===== src/rtl/controlador_notas.sv =====
// Note sequencer: walks the selected song's words in note memory, holding each note for
// duration*TICKS_PER_UNIT tempo ticks, and pulses force_prox when the song ends.
module controlador_notas #(
  parameter int IDX_BITS       = 6,
  parameter int TICKS_PER_UNIT = 4,
  parameter int NOTE_BITS      = 4
) (
  input  logic                   clk,
  input  logic                   reset,
  input  logic                   start,
  input  logic [1:0]             select,
  input  logic                   pause,
  input  logic                   tick,
  input  logic [NOTE_BITS+3:0]   mem_data,
  output logic [IDX_BITS+1:0]    mem_addr,
  output logic [NOTE_BITS-1:0]   note,
  output logic                   note_valid,
  output logic                   playing,
  output logic                   force_prox
);

  typedef enum logic [2:0] {
    S_IDLE  = 3'd0,
    S_FETCH = 3'd1,
    S_READ  = 3'd2,
    S_PLAY  = 3'd3,
    S_END   = 3'd4
  } state_t;

  localparam logic [7:0]          UNIT_RELOAD = 8'(TICKS_PER_UNIT - 1);
  localparam logic [IDX_BITS-1:0] IDX_LAST    = '1;

  state_t              state;
  logic [1:0]          song;
  logic [IDX_BITS-1:0] index;
  logic [IDX_BITS-1:0] idx_next;
  logic [3:0]          dur_cnt;
  logic [7:0]          unit_cnt;
  logic [3:0]          mem_dur;

  assign idx_next = index + IDX_BITS'(1);
  assign mem_dur  = mem_data[3:0];

  always_ff @(posedge clk) begin
    if (!reset) begin
      state    <= S_IDLE;
      song     <= 2'd0;
      index    <= '0;
      mem_addr <= '0;
      note     <= '0;
      dur_cnt  <= 4'd0;
      unit_cnt <= 8'd0;
    end else if (start) begin
      // A new song always wins, including over a pending end-of-song.
      state    <= S_FETCH;
      song     <= select;
      index    <= '0;
      mem_addr <= {select, {IDX_BITS{1'b0}}};
      note     <= '0;
      dur_cnt  <= 4'd0;
      unit_cnt <= 8'd0;
    end else begin
      case (state)
        S_IDLE: state <= S_IDLE;
        S_FETCH: state <= S_READ;
        S_READ: begin
          if (mem_dur == 4'd0) begin
            state <= S_END;
          end else begin
            note     <= mem_data[NOTE_BITS+3:4];
            dur_cnt  <= mem_dur;
            unit_cnt <= UNIT_RELOAD;
            state    <= S_PLAY;
          end
        end
        S_PLAY: begin
          if (tick && !pause) begin
            if (unit_cnt != 8'd0) begin
              unit_cnt <= unit_cnt - 8'd1;
            end else if (dur_cnt > 4'd1) begin
              dur_cnt  <= dur_cnt - 4'd1;
              unit_cnt <= UNIT_RELOAD;
            end else begin
              note    <= '0;
              dur_cnt <= 4'd0;
              // The last word of a song's space ends it rather than spilling into the next song.
              if (index == IDX_LAST) begin
                state <= S_END;
              end else begin
                index    <= idx_next;
                mem_addr <= {song, idx_next};
                state    <= S_FETCH;
              end
            end
          end
        end
        S_END: state <= S_IDLE;
        default: state <= S_IDLE;
      endcase
    end
  end

  assign note_valid = (state == S_PLAY) && !pause;
  assign playing    = (state == S_FETCH) || (state == S_READ) || (state == S_PLAY);
  assign force_prox = (state == S_END) && !start;

endmodule


===== config.mk =====
export PLATFORM = asap7
export DESIGN_NAME = controlador_notas
export DESIGN_NICKNAME = d
export VERILOG_FILES = /design/src/rtl/controlador_notas.sv
export SDC_FILE = /design/constraint.sdc
export NUM_CORES = 1
export LEC_CHECK = 0
export BUFFER_PORTS_ARGS = -buffer_cell BUFx2_ASAP7_75t_R
export CAP_MARGIN = 0
export CORE_UTILIZATION = 50
export CORNER = WC
export CTS_BUF_LIST = BUFx4_ASAP7_75t_R BUFx8_ASAP7_75t_R
export DETAILED_ROUTE_END_ITERATION = 6
export GPL_TIMING_DRIVEN = 0
export HOLD_SLACK_MARGIN = 6.0
export PLACE_DENSITY_LB_ADDON = 0.3
export SLEW_MARGIN = 20
export SYNTH_ARGS = -nofsm -noshare
export SYNTH_HDL_FRONTEND = slang
export SYNTH_SLANG_ARGS = --single-unit

===== constraint.sdc =====
# times in ps, capacitances in fF
create_clock -name clk -period 427 [get_ports clk]
set_clock_uncertainty 5 [all_clocks]
set_input_delay 42.7 -clock clk [delete_from_list [all_inputs] [get_ports clk]]
set_output_delay 42.7 -clock clk [all_outputs]
set_load 1 [all_outputs]

===== asap7_excerpts/config.mk =====
# Some lines of asap7/config.mk
# A value set with ?= is a default, which the design's own settings replace.
export DONT_USE_CELLS          = *x1p*_ASAP7* *xp*_ASAP7*
export DONT_USE_CELLS          += SDF* ICG*
export PLACE_DENSITY ?= 0.60
export MIN_ROUTING_LAYER       ?= M2
export MIN_CLK_ROUTING_LAYER   ?= M4
export MAX_ROUTING_LAYER       ?= M7

===== asap7_excerpts/tech.lef =====
# Some lines of asap7/lef/asap7_tech_1x_201209.lef
LAYER M1
  TYPE ROUTING ;
  DIRECTION VERTICAL ;
  PITCH 0.036 ;
  WIDTH 0.018 ;
END M1
LAYER M2
  TYPE ROUTING ;
  DIRECTION HORIZONTAL ;
  WIDTH 0.018 ;
  PITCH 0.045 0.036 ;
END M2
LAYER M3
  TYPE ROUTING ;
  DIRECTION VERTICAL ;
  PITCH 0.036 ;
  WIDTH 0.018 ;
END M3
LAYER M4
  TYPE ROUTING ;
  DIRECTION HORIZONTAL ;
  PITCH 0.048 ;
  WIDTH 0.024 ;
END M4
LAYER M5
  TYPE ROUTING ;
  DIRECTION VERTICAL ;
  PITCH 0.048 ;
  WIDTH 0.024 ;
END M5
LAYER M6
  TYPE ROUTING ;
  DIRECTION HORIZONTAL ;
  PITCH 0.064 ;
  WIDTH 0.032 ;
END M6
LAYER M7
  TYPE ROUTING ;
  DIRECTION VERTICAL ;
  PITCH 0.064 ;
  WIDTH 0.032 ;
  TYPE ROUTING ;
  DIRECTION VERTICAL ;
END M7
# Some lines of asap7/lef/asap7sc7p5t_28_R_1x_220121a.lef
SITE asap7sc7p5t
  CLASS CORE ;
  SIZE 0.054 BY 0.270 ;
END asap7sc7p5t

===== asap7_excerpts/setRC.tcl =====
# Some lines of asap7/setRC.tcl
# kohm/um and fF/um, for estimates until the routed wires are extracted.
set_layer_rc -layer M2 -resistance 4.62311E-02 -capacitance 1.84542E-01
set_layer_rc -layer M3 -resistance 3.63251E-02 -capacitance 1.53955E-01
set_layer_rc -layer M4 -resistance 2.03083E-02 -capacitance 1.89434E-01
set_layer_rc -layer M5 -resistance 1.93005E-02 -capacitance 1.71593E-01
set_layer_rc -layer M6 -resistance 1.18619E-02 -capacitance 1.76146E-01
set_layer_rc -layer M7 -resistance 1.25311E-02 -capacitance 1.47030E-01
set_wire_rc -signal -resistance 3.23151E-02 -capacitance 1.73323E-01
set_wire_rc -clock -resistance 5.13971E-02 -capacitance 1.44549E-01

===== asap7_excerpts/cells.lib =====
/* An excerpt, not the whole library; the values are those that the flow read. It holds, for a
   selection of cell families, the type with the most instances after synthesis of the first run. It
   also covers part of the worst setup path after synthesis of the first run. Delay tables are given
   for some arcs of that path, cut to the rows and columns near its slews and loads. The other
   tables are samples, cut to their first index points. Units and nominal conditions, the same in
   each file, are given once. Other cells, attributes and tables are omitted. */
/* asap7/lib/NLDM/asap7sc7p5t_INVBUF_RVT_SS_nldm_220122.lib.gz */
library (asap7sc7p5t_INVBUF_RVT_SS_nldm_211120) {
  delay_model : table_lookup;
  capacitive_load_unit (1,ff);
  leakage_power_unit : "1pW";
  time_unit : "1ps";
  voltage_unit : "1V";
  nom_temperature : 100;
  nom_voltage : 0.63;
  operating_conditions (PVT_0P63V_100C) {
    process : 1;
    temperature : 100;
    voltage : 0.63;
  }
  cell (INVx1_ASAP7_75t_R) {
    area : 0.04374;
    leakage_power () {
      value : 707.158;
    }
    pin (Y) {
      direction : output;
      function : "!A";
    }
    pin (A) {
      direction : input;
      capacitance : 0.578766;
      rise_capacitance : 0.578766;
      fall_capacitance : 0.578112;
    }
  }
}
/* asap7/lib/NLDM/asap7sc7p5t_OA_RVT_SS_nldm_211120.lib.gz */
library (asap7sc7p5t_OA_RVT_SS_nldm_211120) {
  lu_table_template (delay_template_7x7_x1) {
    variable_1 : input_net_transition;
    variable_2 : total_output_net_capacitance;
  }
  cell (OAI21x1_ASAP7_75t_R) {
    area : 0.11664;
    pin (Y) {
      direction : output;
      function : "(!A1 * !A2) + (!B)";
      timing () {
        related_pin : "A2";
        timing_sense : negative_unate;
        timing_type : combinational;
        cell_rise (delay_template_7x7_x1) {
          index_1 ("40, 80");
          index_2 ("0.72, 1.44, 2.88");
          values ( \
            "23.016, 28.2691, 37.8724", \
            "28.5238, 35.1494, 46.5346" \
          );
        }
      }
    }
    pin (A1) {
      direction : input;
      capacitance : 1.02824;
      rise_capacitance : 1.02824;
      fall_capacitance : 1.01848;
    }
    pin (A2) {
      direction : input;
      capacitance : 0.874367;
      rise_capacitance : 0.874367;
      fall_capacitance : 0.872499;
    }
    pin (B) {
      direction : input;
      capacitance : 1.16756;
      rise_capacitance : 1.16664;
      fall_capacitance : 1.16756;
    }
  }
}
/* asap7/lib/NLDM/asap7sc7p5t_SEQ_RVT_SS_nldm_220123.lib */
library (asap7sc7p5t_SEQ_RVT_SS_nldm_220123) {
  lu_table_template (delay_template_7x7) {
    variable_1 : input_net_transition;
    variable_2 : total_output_net_capacitance;
  }
  power_lut_template (passive_power_template_7x1) {
    variable_1 : input_transition_time;
  }
  cell (DFFHQNx1_ASAP7_75t_R) {
    area : 0.2916;
    leakage_power () {
      value : 3148.24;
    }
    pin (QN) {
      direction : output;
      function : "IQN";
      timing () {
        related_pin : "CLK";
        timing_sense : non_unate;
        timing_type : rising_edge;
        cell_rise (delay_template_7x7) {
          index_1 ("5, 10, 20");
          index_2 ("1.44, 2.88, 5.76, 11.52");
          values ( \
            "76.5347, 89.0468, 110.158, 148.157", \
            "78.3365, 90.8545, 111.962, 149.964", \
            "82.0118, 94.5251, 115.641, 153.635" \
          );
        }
      }
    }
    pin (CLK) {
      direction : input;
      capacitance : 0.446638;
      rise_capacitance : 0.446567;
      fall_capacitance : 0.446638;
      internal_power () {
        when : "(!D * !QN)";
        fall_power (passive_power_template_7x1) {
          index_1 ("5, 10");
          values ( \
            "0.451302, 0.449199" \
          );
        }
      }
    }
    pin (D) {
      direction : input;
      capacitance : 0.524726;
      rise_capacitance : 0.524726;
      fall_capacitance : 0.518657;
    }
    ff (IQN,IQNN) {
      clocked_on : "CLK";
      next_state : "!D";
    }
  }
}
/* asap7/lib/NLDM/asap7sc7p5t_SIMPLE_RVT_SS_nldm_211120.lib.gz */
library (asap7sc7p5t_SIMPLE_RVT_SS_nldm_211120) {
  lu_table_template (delay_template_7x7_x1) {
    variable_1 : input_net_transition;
    variable_2 : total_output_net_capacitance;
  }
  power_lut_template (power_template_7x7_x1) {
    variable_1 : input_transition_time;
    variable_2 : total_output_net_capacitance;
  }
  cell (AND3x1_ASAP7_75t_R) {
    area : 0.08748;
    leakage_power () {
      value : 1507.8;
    }
    pin (Y) {
      direction : output;
      function : "(A * B * C)";
      internal_power () {
        related_pin : "C";
        rise_power (power_template_7x7_x1) {
          index_1 ("5, 10, 20");
          index_2 ("0.72, 1.44, 2.88");
          values ( \
            "0.080771, 0.0837725, 0.0868587", \
            "0.0788434, 0.0817782, 0.0848613", \
            "0.0761583, 0.0789073, 0.0819242" \
          );
        }
      }
    }
    pin (A) {
      direction : input;
      capacitance : 0.548668;
      rise_capacitance : 0.547046;
      fall_capacitance : 0.548668;
    }
    pin (B) {
      direction : input;
      capacitance : 0.511133;
      rise_capacitance : 0.511133;
      fall_capacitance : 0.501984;
    }
    pin (C) {
      direction : input;
      capacitance : 0.510343;
      rise_capacitance : 0.510343;
      fall_capacitance : 0.499426;
    }
  }
  cell (AND5x2_ASAP7_75t_R) {
    area : 0.2916;
    pin (Y) {
      direction : output;
      function : "(A * B * C * D * E)";
      timing () {
        related_pin : "C";
        timing_sense : positive_unate;
        timing_type : combinational;
        cell_rise (delay_template_7x7_x1) {
          index_1 ("40, 80");
          index_2 ("5.76, 11.52, 23.04");
          values ( \
            "79.0701, 99.7352, 137.756", \
            "86.6662, 107.408, 145.431" \
          );
        }
      }
    }
    pin (A) {
      direction : input;
      capacitance : 0.930814;
      rise_capacitance : 0.92823;
      fall_capacitance : 0.930814;
    }
    pin (B) {
      direction : input;
      capacitance : 0.885103;
      rise_capacitance : 0.885103;
      fall_capacitance : 0.854227;
    }
    pin (C) {
      direction : input;
      capacitance : 0.912315;
      rise_capacitance : 0.912315;
      fall_capacitance : 0.880803;
    }
    pin (D) {
      direction : input;
      capacitance : 0.881985;
      rise_capacitance : 0.881985;
      fall_capacitance : 0.84316;
    }
    pin (E) {
      direction : input;
      capacitance : 0.86807;
      rise_capacitance : 0.86807;
      fall_capacitance : 0.830195;
    }
  }
  cell (OR5x2_ASAP7_75t_R) {
    area : 0.13122;
    pin (Y) {
      direction : output;
      function : "(A) + (B) + (C) + (D) + (E)";
      timing () {
        related_pin : "C";
        timing_sense : positive_unate;
        timing_type : combinational;
        cell_fall (delay_template_7x7_x1) {
          index_1 ("20, 40, 80");
          index_2 ("2.88, 5.76, 11.52");
          values ( \
            "94.2956, 106.916, 126.752", \
            "97.707, 110.305, 130.095", \
            "104.304, 116.846, 136.595" \
          );
        }
      }
    }
    pin (A) {
      direction : input;
      capacitance : 0.482378;
      rise_capacitance : 0.482378;
      fall_capacitance : 0.475361;
    }
    pin (B) {
      direction : input;
      capacitance : 0.432073;
      rise_capacitance : 0.428502;
      fall_capacitance : 0.432073;
    }
    pin (C) {
      direction : input;
      capacitance : 0.430421;
      rise_capacitance : 0.424835;
      fall_capacitance : 0.430421;
    }
    pin (D) {
      direction : input;
      capacitance : 0.432765;
      rise_capacitance : 0.425255;
      fall_capacitance : 0.432765;
    }
    pin (E) {
      direction : input;
      capacitance : 0.470521;
      rise_capacitance : 0.460639;
      fall_capacitance : 0.470521;
    }
  }
}

# ---- The excerpt's cells in the synthesized netlist of the first run
# cell_type n area_um2
set synth_cell_usage {}
lappend synth_cell_usage {DFFHQNx1 29 8.456}
lappend synth_cell_usage {INVx1 22 0.962}
lappend synth_cell_usage {AND3x1 16 1.400}
lappend synth_cell_usage {OAI21x1 9 1.050}
lappend synth_cell_usage {AND5x2 2 0.583}
lappend synth_cell_usage {OR5x2 1 0.131}
lappend synth_cell_usage {{types not in the excerpt (27)} 111 11.329}
lappend synth_cell_usage {{all cells} 190 23.911}

# ---- Cell delays on the worst setup path before layout of the first run
# Ideal clock, no wire load.
dict set report synth_launch {
  path_type {register to register}
  launch_clock_arrival_ps 0.0
}
# cell_type pins edges input_transition_ps output_load_fF cell_delay_ps out_arrival_ps
set synth_arcs {}
lappend synth_arcs {DFFHQNx1 {CLK to QN} {rise to rise} 0.0 3.40 91.1 91.1}
lappend synth_arcs {AND5x2 {C to Y} {rise to rise} 65.8 4.98 81.2 172.2}
lappend synth_arcs {NAND2x2 {A to Y} {rise to fall} 50.5 2.35 22.2 194.4}
lappend synth_arcs {OR5x2 {C to Y} {fall to fall} 25.0 3.80 99.2 293.6}
lappend synth_arcs {OAI21x1 {A2 to Y} {fall to rise} 46.3 0.36 21.2 314.8}
lappend synth_arcs {OA211x2 {B to Y} {rise to rise} 24.3 0.51 39.8 354.6}
lappend synth_arcs {BUFx2 {A to Y} {rise to rise} 16.8 0.52 25.4 380.0}
dict set report synth_capture {
  arrival_ps 380.0
  required_ps 394.4
  setup_slack_ps 14.5
}

==> results.json, run 1 <==
{
  "critical_path_arrival_ps": 469,
  "hold_path.class": "in2reg",
  "clk_path_buf_depth": 2,
  "yosysTopAreaCellShare_pct": 35.4,
  "start_kind": "flop",
  "syn_inst": 190,
  "cts_buffers": 5,
  "fin_crit_sh_pct": 97.0,
  "fillers": 244,
  "max_stage_delay_ps": 104,
  "whs_ps": 15.0,
  "p_leak_nw": 399,
  "cts-htree-levels": 2,
  "die-height_um": 8.92,
  "grt_usage_pct": 6.95,
  "relSlewSlack_pct": 55.3,
  "dr_total_vias": 1874,
  "cap_viol_max_count": 0,
  "yosysWarnings": 1,
  "setup_viol_count_final": 0,
  "worstSetupPathType": "reg2reg",
  "area_delta_synth_final_pct": 22.0,
  "fmax_mhz": 2410,
  "wl_per_cell_um": 1.52,
  "crit_path_end_kind": "flop",
  "grt_pass1_wl_um": 715,
  "cts_sinks": 29,
  "drc": 0,
  "vdd_ir_drop_max_mv": 1.56,
  "synthTopCellsByCount": "DFFHQNx1, INVx1, AND3x1, BUFx2, AND2x2",
  "slew_viol_final": 0,
  "netlist-cell-type-count": 33,
  "yosysSeqAreaShare_pct": 35.4,
  "cts_root_buffer": "BUFx4",
  "avgSynthCellArea_um2": 0.126,
  "syn_area_um2": 23.9,
  "post-synth-top-area-cell": "DFFHQNx1",
  "grt_pass1_vias": 1629,
  "dieArea_um2": 79.5,
  "rsz0062_at_grt": "false",
  "status": "completed",
  "grt_max_degree": 11,
  "cts_tree": "built",
  "async_flop_share_pct": 0,
  "rows": 25,
  "syn-num-nets": 205,
  "ios": 30,
  "crit_slowest_cell": "OR5x2",
  "crit_family": "simple AND/OR/NAND/NOR gates",
  "crit_buf_inv": 2,
  "core_um2": 46.3,
  "ys_ff_latch": 29,
  "drtIter0Drc": 36,
  "synth_most_common_cell": "DFFHQNx1",
  "via_per_inst": 6.51,
  "path_max_fanout": 7,
  "stdcell_count": 288,
  "drive_gt1_share_pct": 45.8,
  "tightest_slew_ps": 143,
  "layout.nets": 252,
  "hold_viol": 0,
  "grt_overflow": 0,
  "gp_congestion": 0.531,
  "antenna_cells": 0,
  "path_cells": "BUFx6f, AND5x2, NAND2x2, OR5x2, OAI21x1, OA211x2, BUFx2",
  "first_pass_iters": 3,
  "dp.final_hpwl_um": 326,
  "wl_um": 437,
  "clk_latency_ps": 77,
  "initial_core_util_pct": 51.7,
  "ant_nets": 0,
  "die_w_um": 8.92,
  "dpl.cell_count": 269,
  "required_ps": 482,
  "synthFlopType": "DFFHQNx1",
  "synth.area.top_cells": "DFFHQNx1, AND3x1, BUFx2",
  "port-buffer-count": 29,
  "min_period_ps": 414,
  "path_clk_slew_ps": 31,
  "powerDensity_nw_per_um2": 4400
}
## path summary, 6_finish.rpt
kind	from	to	slack, ps	cells past startpoint
worst max-delay path	unit_cnt[0]	index[2]	13	7
worst min-delay path	mem_data[5]	note[1]	15	3
worst max register to register	unit_cnt[0]	index[2]	13	7
worst min register to register	unit_cnt[7]	unit_cnt[7]	75	1
## sequential cells by signal (all words and copies together), names as in the netlist
register and flops:
mem_addr 2, state 3, unit_cnt 8, dur_cnt 4, index 6, song 2
note 4
## worst reg2reg max path: cells and delay by family (launching register included)
kind,cells,stage delay (ps)
compound gates,2,64
flops,1,84
simple gates,3,186
buf+inv,2,59
## cell type report
| cell class | instances | area, um2 | area share [%] |
|---|---|---|---|
| inverters | 23 | 1.02 | 3.50 |
| flip-flops and latches | 29 | 8.46 | 29.0 |
| plain buffers | 20 | 1.63 | 5.60 |
| repair buffers | 40 | 2.92 | 10.0 |
| multi-input cells | 118 | 12.8 | 43.9 |
| well taps | 50 | 1.46 | 5.00 |
| clock buffers | 7 | 0.787 | 2.70 |
| clock inverters | 1 | 0.0729 | 0.250 |
## layout by cell type (no fill, tap or decap), types with 4 or more instances in the layout
cell	n
DFFHQNx1	29
OR3x1	5
AO21x1	9
OA21x2	7
INVx1	22
AO32x1	9
AND5x1	5
AND2x2	13
BUFx4	6
OA211x2	5
AND3x1	15
BUFx2	56
OAI21x1	9
NOR2x1	8
OR2x2	4
## per-layer routing
layer  GRT usage [%]  vias up  routed length, um
M6                 0        0                  0
M1                 -      766                  -
M7                 0        -                  0
M2              16.7      966                183
M3              12.6      115                195
M4              2.52       27                 41
M5              2.14        0                 17
## logic make-up (layout without fill, tap and decap cells)
| kind of cell | count (synthesis) | after routing | share of synthesized area [%] |
|---|---|---|---|
| AO/OA/AOI/OAI | 50 | 50 | 24.5 |
| XOR/XNOR | 1 | 1 | 0.671 |
| buffers and inverters | 43 | 91 | 11.1 |
| flip-flops | 29 | 29 | 35.4 |
| AND/OR/NAND/NOR | 67 | 67 | 28.4 |
## power breakdown
| group | internal (W) | switching (W) | total [W] |
|---|---|---|---|
| clock network | 0.0000266 | 0.0000217 | 0.0000483 |
| logic | 0.00000694 | 0.00000764 | 0.0000149 |
| registers | 0.0000644 | 0.000000509 | 0.0000650 |
| total | 0.0000979 | 0.0000299 | 0.000128 |
## per-stage QoR
stage | total power [W] | setup WS, ps | utilization [%] | instance area (um2) | setup TNS, ps
finish | 0.000128 | 12.7 | 63.0 | 29.2 | 0
global route | 0.000131 | 3.22 | 63.0 | 29.2 | 0
CTS | 0.000128 | 3.08 | 61.7 | 28.6 | 0
detailed placement | 0.0000816 | -4.62 | 59.4 | 27.5 | -11.4
global placement | 0.0000816 | -5.67 | 59.4 | 27.5 | -13.3
floorplan | 0.0000776 | 14.5 | - | 23.9 | 0
## repair_timing
item	in CTS	in global routing
hold endpoints to repair	1	0
resized for setup	1	0
setup buffers	2	8
hold buffers	1	0
setup endpoints to repair	4	6
pin swaps	1	2
No activity file was read; power rests on OpenSTA's default activity.
==> inputs of run 2 (changes only) <==
--- a/config.mk
+++ b/config.mk
@@ -5,7 +5,7 @@
 export SDC_FILE = /design/constraint.sdc
 export NUM_CORES = 1
 export LEC_CHECK = 0
-export BUFFER_PORTS_ARGS = -buffer_cell BUFx2_ASAP7_75t_R
+export BUFFER_PORTS_ARGS = -buffer_cell BUFx4_ASAP7_75t_R
 export CAP_MARGIN = 0
 export CORE_UTILIZATION = 50
 export CORNER = WC
==> run 2 against run 1 <==
First-iteration DRC count down 89%; utilization up 0.94 points; non-clock buffer count down 7; clock power about the same; via count down 3.3%; wire length up 2.1%; sequential power about the same; maximum frequency down 0.51%; register-to-register slack worse by 2 ps; worst setup slack worse by 2.1 ps; largest cell class unchanged; highest routed layer unchanged.
==> results.json, run 2 (synthesis results as in run 1) <==
{
  "reg_top3": "unit_cnt x8, index x6",
  "dp.final_hpwl_um": 329,
  "core_um2": 46.3,
  "cts_sinks": 29,
  "cts-htree-levels": 2,
  "largest_reg_flops": 8,
  "crit_path_end_kind": "flop",
  "via_per_inst": 6.45,
  "setup_viol_count_final": 0,
  "cts_tree": "built",
  "final_cell_mix": "BUFx4, DFFHQNx1, INVx1, BUFx2, AND3x1",
  "placed_cell_area_um2": 28.3,
  "cap_viol_max_count": 0,
  "clk_path_buf_depth": 2,
  "worstSetupPathType": "reg2reg",
  "cts_root_buffer": "BUFx4",
  "m2_length_um": 179,
  "critical_path_arrival_ps": 487,
  "dieArea_um2": 79.5,
  "hold_viol": 0,
  "status": "completed",
  "wl_per_cell_um": 1.59,
  "fin_crit_sh_pct": 97.5,
  "place_ws_ps": -4.41,
  "min_period_ps": 416,
  "route.m3.wl_um": 212,
  "cts_buffers": 5,
  "drtIter0Drc": 4,
  "die-height_um": 8.92,
  "die_w_um": 8.92,
  "drc": 0,
  "relSlewSlack_pct": 52.3,
  "slew_viol_final": 0,
  "grt_pass1_vias": 1758,
  "grt_pass1_wl_um": 767,
  "whs_ps": 11.7,
  "fmax_mhz": 2400,
  "final_common_cell": "BUFx4",
  "area_delta_synth_final_pct": 23.8,
  "initial_core_util_pct": 51.7,
  "path_clk_slew_ps": 30,
  "tightest_slew_ps": 153,
  "layout.nets": 245,
  "top_register": "unit_cnt",
  "m4WireLength_um": 36,
  "grt_overflow": 0,
  "ant_nets": 0,
  "design_area_um2": 29.6,
  "grt_usage_pct": 7.61,
  "antenna_cells": 0,
  "hold_path.class": "in2reg",
  "dr_total_vias": 1813,
  "first_pass_iters": 4,
  "start_kind": "flop",
  "rows": 25,
  "ios": 30,
  "path_max_fanout": 6,
  "drive_gt1_share_pct": 44.2,
  "required_ps": 498,
  "clk_latency_ps": 77,
  "gp_congestion": 0.521,
  "grt_max_degree": 11,
  "layout_setup_ws_ps": 10.5,
  "port-buffer-count": 29,
  "vdd_ir_drop_max_mv": 1.14,
  "postLayoutCoreUtil_pct": 63.9,
  "powerDensity_nw_per_um2": 4370,
  "wl_um": 446,
  "p_leak_nw": 428
}
[run 2: cell type report]
| class | count | area (um2) |
|---|---|---|
| Fill cell | 270 | 16.7 |
| Multi-Input combinational cell | 118 | 12.9 |
| Sequential cell | 29 | 8.46 |
| Timing Repair Buffer | 33 | 3.25 |
| Buffer | 20 | 1.63 |
| Tap cell | 50 | 1.46 |
| Inverter | 23 | 1.02 |
| Clock buffer | 7 | 0.787 |
| Clock inverter | 1 | 0.0729 |
[run 2: what timing repair did]
item	CTS	global route
gates cloned	0	0
gates resized for setup	1	1
endpoints found under the setup margin	5	5
hold buffers	0	0
pin swaps	0	1
setup buffers	2	2
[run 2: metal layers]
layer	GRT usage, %	up-vias	part of all wire, %
M7	0	-	0
M6	0	0	0
M5	2.86	0	4.0
M4	2.52	26	8.1
M3	14.8	95	48
M2	16.9	940	40
M1	-	752	-
[run 2: power by group]
group | internal, W | leakage [nW] | switching, W
Combinational | 0.00000799 | 339 | 0.00000762
Clock | 0.0000266 | 14.3 | 0.0000218
Sequential | 0.0000644 | 74.2 | 0.000000541
[run 2: critical path, cell delays in order (launching register included)]
cell      delay (ps)
DFFHQNx1          83
BUFx6f            34
AND5x2            62
AND5x1            72
OAI21x1           25
AO221x1           49
OA211x2           56
BUFx6f            28
[run 2: through the flow]
stage	power, W	std cells	TNS [ps]
floorplan	0.0000776	190	0
global placement	0.0000829	269	-10.1
detailed placement	0.0000830	269	-9.73
CTS	0.000130	279	0
global route	0.000133	281	-1.09
finish	0.000129	281	0
[run 2: final timing paths]
| path | to | start | depth (start not counted) | slack (ps) |
|---|---|---|---|---|
| min reg2reg | unit_cnt[7] | unit_cnt[7] | 1 | 75 |
| max reg2reg | dur_cnt[0] | unit_cnt[0] | 7 | 11 |
| max | dur_cnt[0] | unit_cnt[0] | 7 | 11 |
| min | dur_cnt[2] | mem_data[2] | 3 | 12 |
==> inputs of run 3 (changes only) <==
==> constraint.sdc (replaced) <==
# times in ps, capacitances in fF
create_clock -name clk -period 427 [get_ports clk]
set_clock_uncertainty 5 [all_clocks]
set_input_delay 64.05 -clock clk [delete_from_list [all_inputs] [get_ports clk]]
set_output_delay 64.05 -clock clk [all_outputs]
set_load 1 [all_outputs]
==> run 3 against run 2 <==
Global-route usage about the same; largest cell class unchanged; highest routed layer unchanged; critical endpoint unchanged; maximum frequency barely moved; combinational power is essentially flat.
==> results.json, run 3 (synthesis results as in run 1) <==
{
  "status": "completed",
  "setup_viol_count_final": 0,
  "die_w_um": 8.92,
  "cpMostUsedCell": "BUFx6f",
  "wl_um": 447,
  "postCtsHoldBufs": 0,
  "r2r_slack_ps": 11,
  "gp_congestion": 0.521,
  "layout_setup_ws_ps": 10.9,
  "grt_usage_pct": 7.60,
  "fin_crit_sh_pct": 97.4,
  "cts_root_buffer": "BUFx4",
  "core_um2": 46.3,
  "cts_sinks": 29,
  "hp-start": "mem_data[2]",
  "relSlewSlack_pct": 52.7,
  "grt_pass1_wl_um": 766,
  "whs_ps": 33.0,
  "path_clk_slew_ps": 30,
  "worstSetupPathType": "reg2reg",
  "fillers": 269,
  "dr_total_vias": 1833,
  "crit_path_start": "unit_cnt[0]",
  "design_area_um2": 29.8,
  "p_leak_nw": 432,
  "largest_reg_flops": 8,
  "min_period_ps": 416,
  "max_stage_delay_ps": 83,
  "path_cells": "BUFx6f, AND5x2, AND5x1, OAI21x1, AO221x1, OA211x2, BUFx6f",
  "area_delta_synth_final_pct": 24.5,
  "dp.final_hpwl_um": 329,
  "die-height_um": 8.92,
  "crit_slowest_cell": "DFFHQNx1",
  "final_cell_mix": "BUFx4, DFFHQNx1, INVx1, BUFx2, AND3x1",
  "path_max_fanout": 6,
  "hold_viol": 0,
  "antenna_cells": 0,
  "drtIter0Drc": 1,
  "r2r_start": "unit_cnt[0]",
  "critical_path_arrival_ps": 487,
  "cts_buffers": 5,
  "top_register": "unit_cnt",
  "clk_latency_ps": 77,
  "powerDensity_nw_per_um2": 4340,
  "fmax_mhz": 2400,
  "tightest_slew_ps": 151,
  "ios": 30,
  "place_ws_ps": -4.41,
  "drive_gt1_share_pct": 44.6,
  "rows": 25,
  "start_kind": "flop",
  "dieArea_um2": 79.5,
  "layout.nets": 247,
  "hold_path.class": "in2reg",
  "cts_tree": "built",
  "vdd_ir_drop_max_mv": 1.14,
  "first_pass_iters": 4,
  "reg_top3": "unit_cnt x8, index x6",
  "crit_path_end_kind": "flop",
  "final_common_cell": "BUFx4",
  "wl_per_cell_um": 1.58,
  "grt_overflow": 0,
  "grt_pass1_vias": 1758,
  "placed_cell_area_um2": 28.3,
  "grt_max_degree": 11,
  "ant_nets": 0,
  "cts-htree-levels": 2,
  "required_ps": 498,
  "drc": 0,
  "initial_core_util_pct": 51.7,
  "cap_viol_max_count": 0,
  "rsz0062_at_grt": "false",
  "port-buffer-count": 29,
  "clk_path_buf_depth": 2,
  "slew_viol_final": 0,
  "via_per_inst": 6.48,
  "power_w": 0.000129
}
run 3: cell types whose count changed in the layout (fill, tap and decap cells not counted), sizes merged:
cell	delta
BUF	+2
run 3: stage by stage:
step	setup TNS (ps)	std cells	utilization (%)
final	0	283	64.3
after detailed placement	-9.73	269	61.2
after CTS	0	279	63.6
after floorplan	0	190	-
after global routing	0	283	64.3
after global placement	-10.1	269	61.2
run 3: worst max-delay path, delay by kind of cell (launching register included):
family	cells	cell delay [ps]
buf+inv	2	62
simple gates	2	134
flops	1	83
compound gates	3	131
run 3: path summary, 6_finish.rpt:
kind                  to  cells after the start
max reg2reg   dur_cnt[0]                      7
min reg2reg  unit_cnt[7]                      1
max           dur_cnt[0]                      7
min           dur_cnt[2]                      3
run 3: report_power, final:
group	total [W]	switching, W	internal, W
sequential	0.0000650	0.000000489	0.0000644
clock	0.0000482	0.0000216	0.0000266
combinational	0.0000161	0.00000772	0.00000808
run 3: layout make-up:
type                    count  area, um2  share of cell area, %
plain buffers              20       1.63                   5.48
multi-input cells         118       12.9                   43.4
clock buffers               7      0.787                   2.64
clock inverters             1     0.0729                  0.245
inverters                  23       1.04                   3.48
flip-flops and latches     29       8.46                   28.4
well taps                  50       1.46                   4.90
repair buffers             35       3.41                   11.5
run 3: repair_timing:
item | CTS | global route
hold endpoints to repair | 0 | 0
setup buffers | 2 | 4
gates resized for setup | 2 | 1
pin swaps | 0 | 1
endpoints found under the setup margin | 5 | 6
run 3: layer usage:
layer / routed length (um) / GRT usage [%] / vias up
M1: - / - / 756
M4: 37 / 2.41 / 28
M3: 214 / 14.7 / 98
M5: 18 / 2.86 / 0
M6: 0 / 0 / 0
M7: 0 / 0 / -
M2: 176 / 17.1 / 951
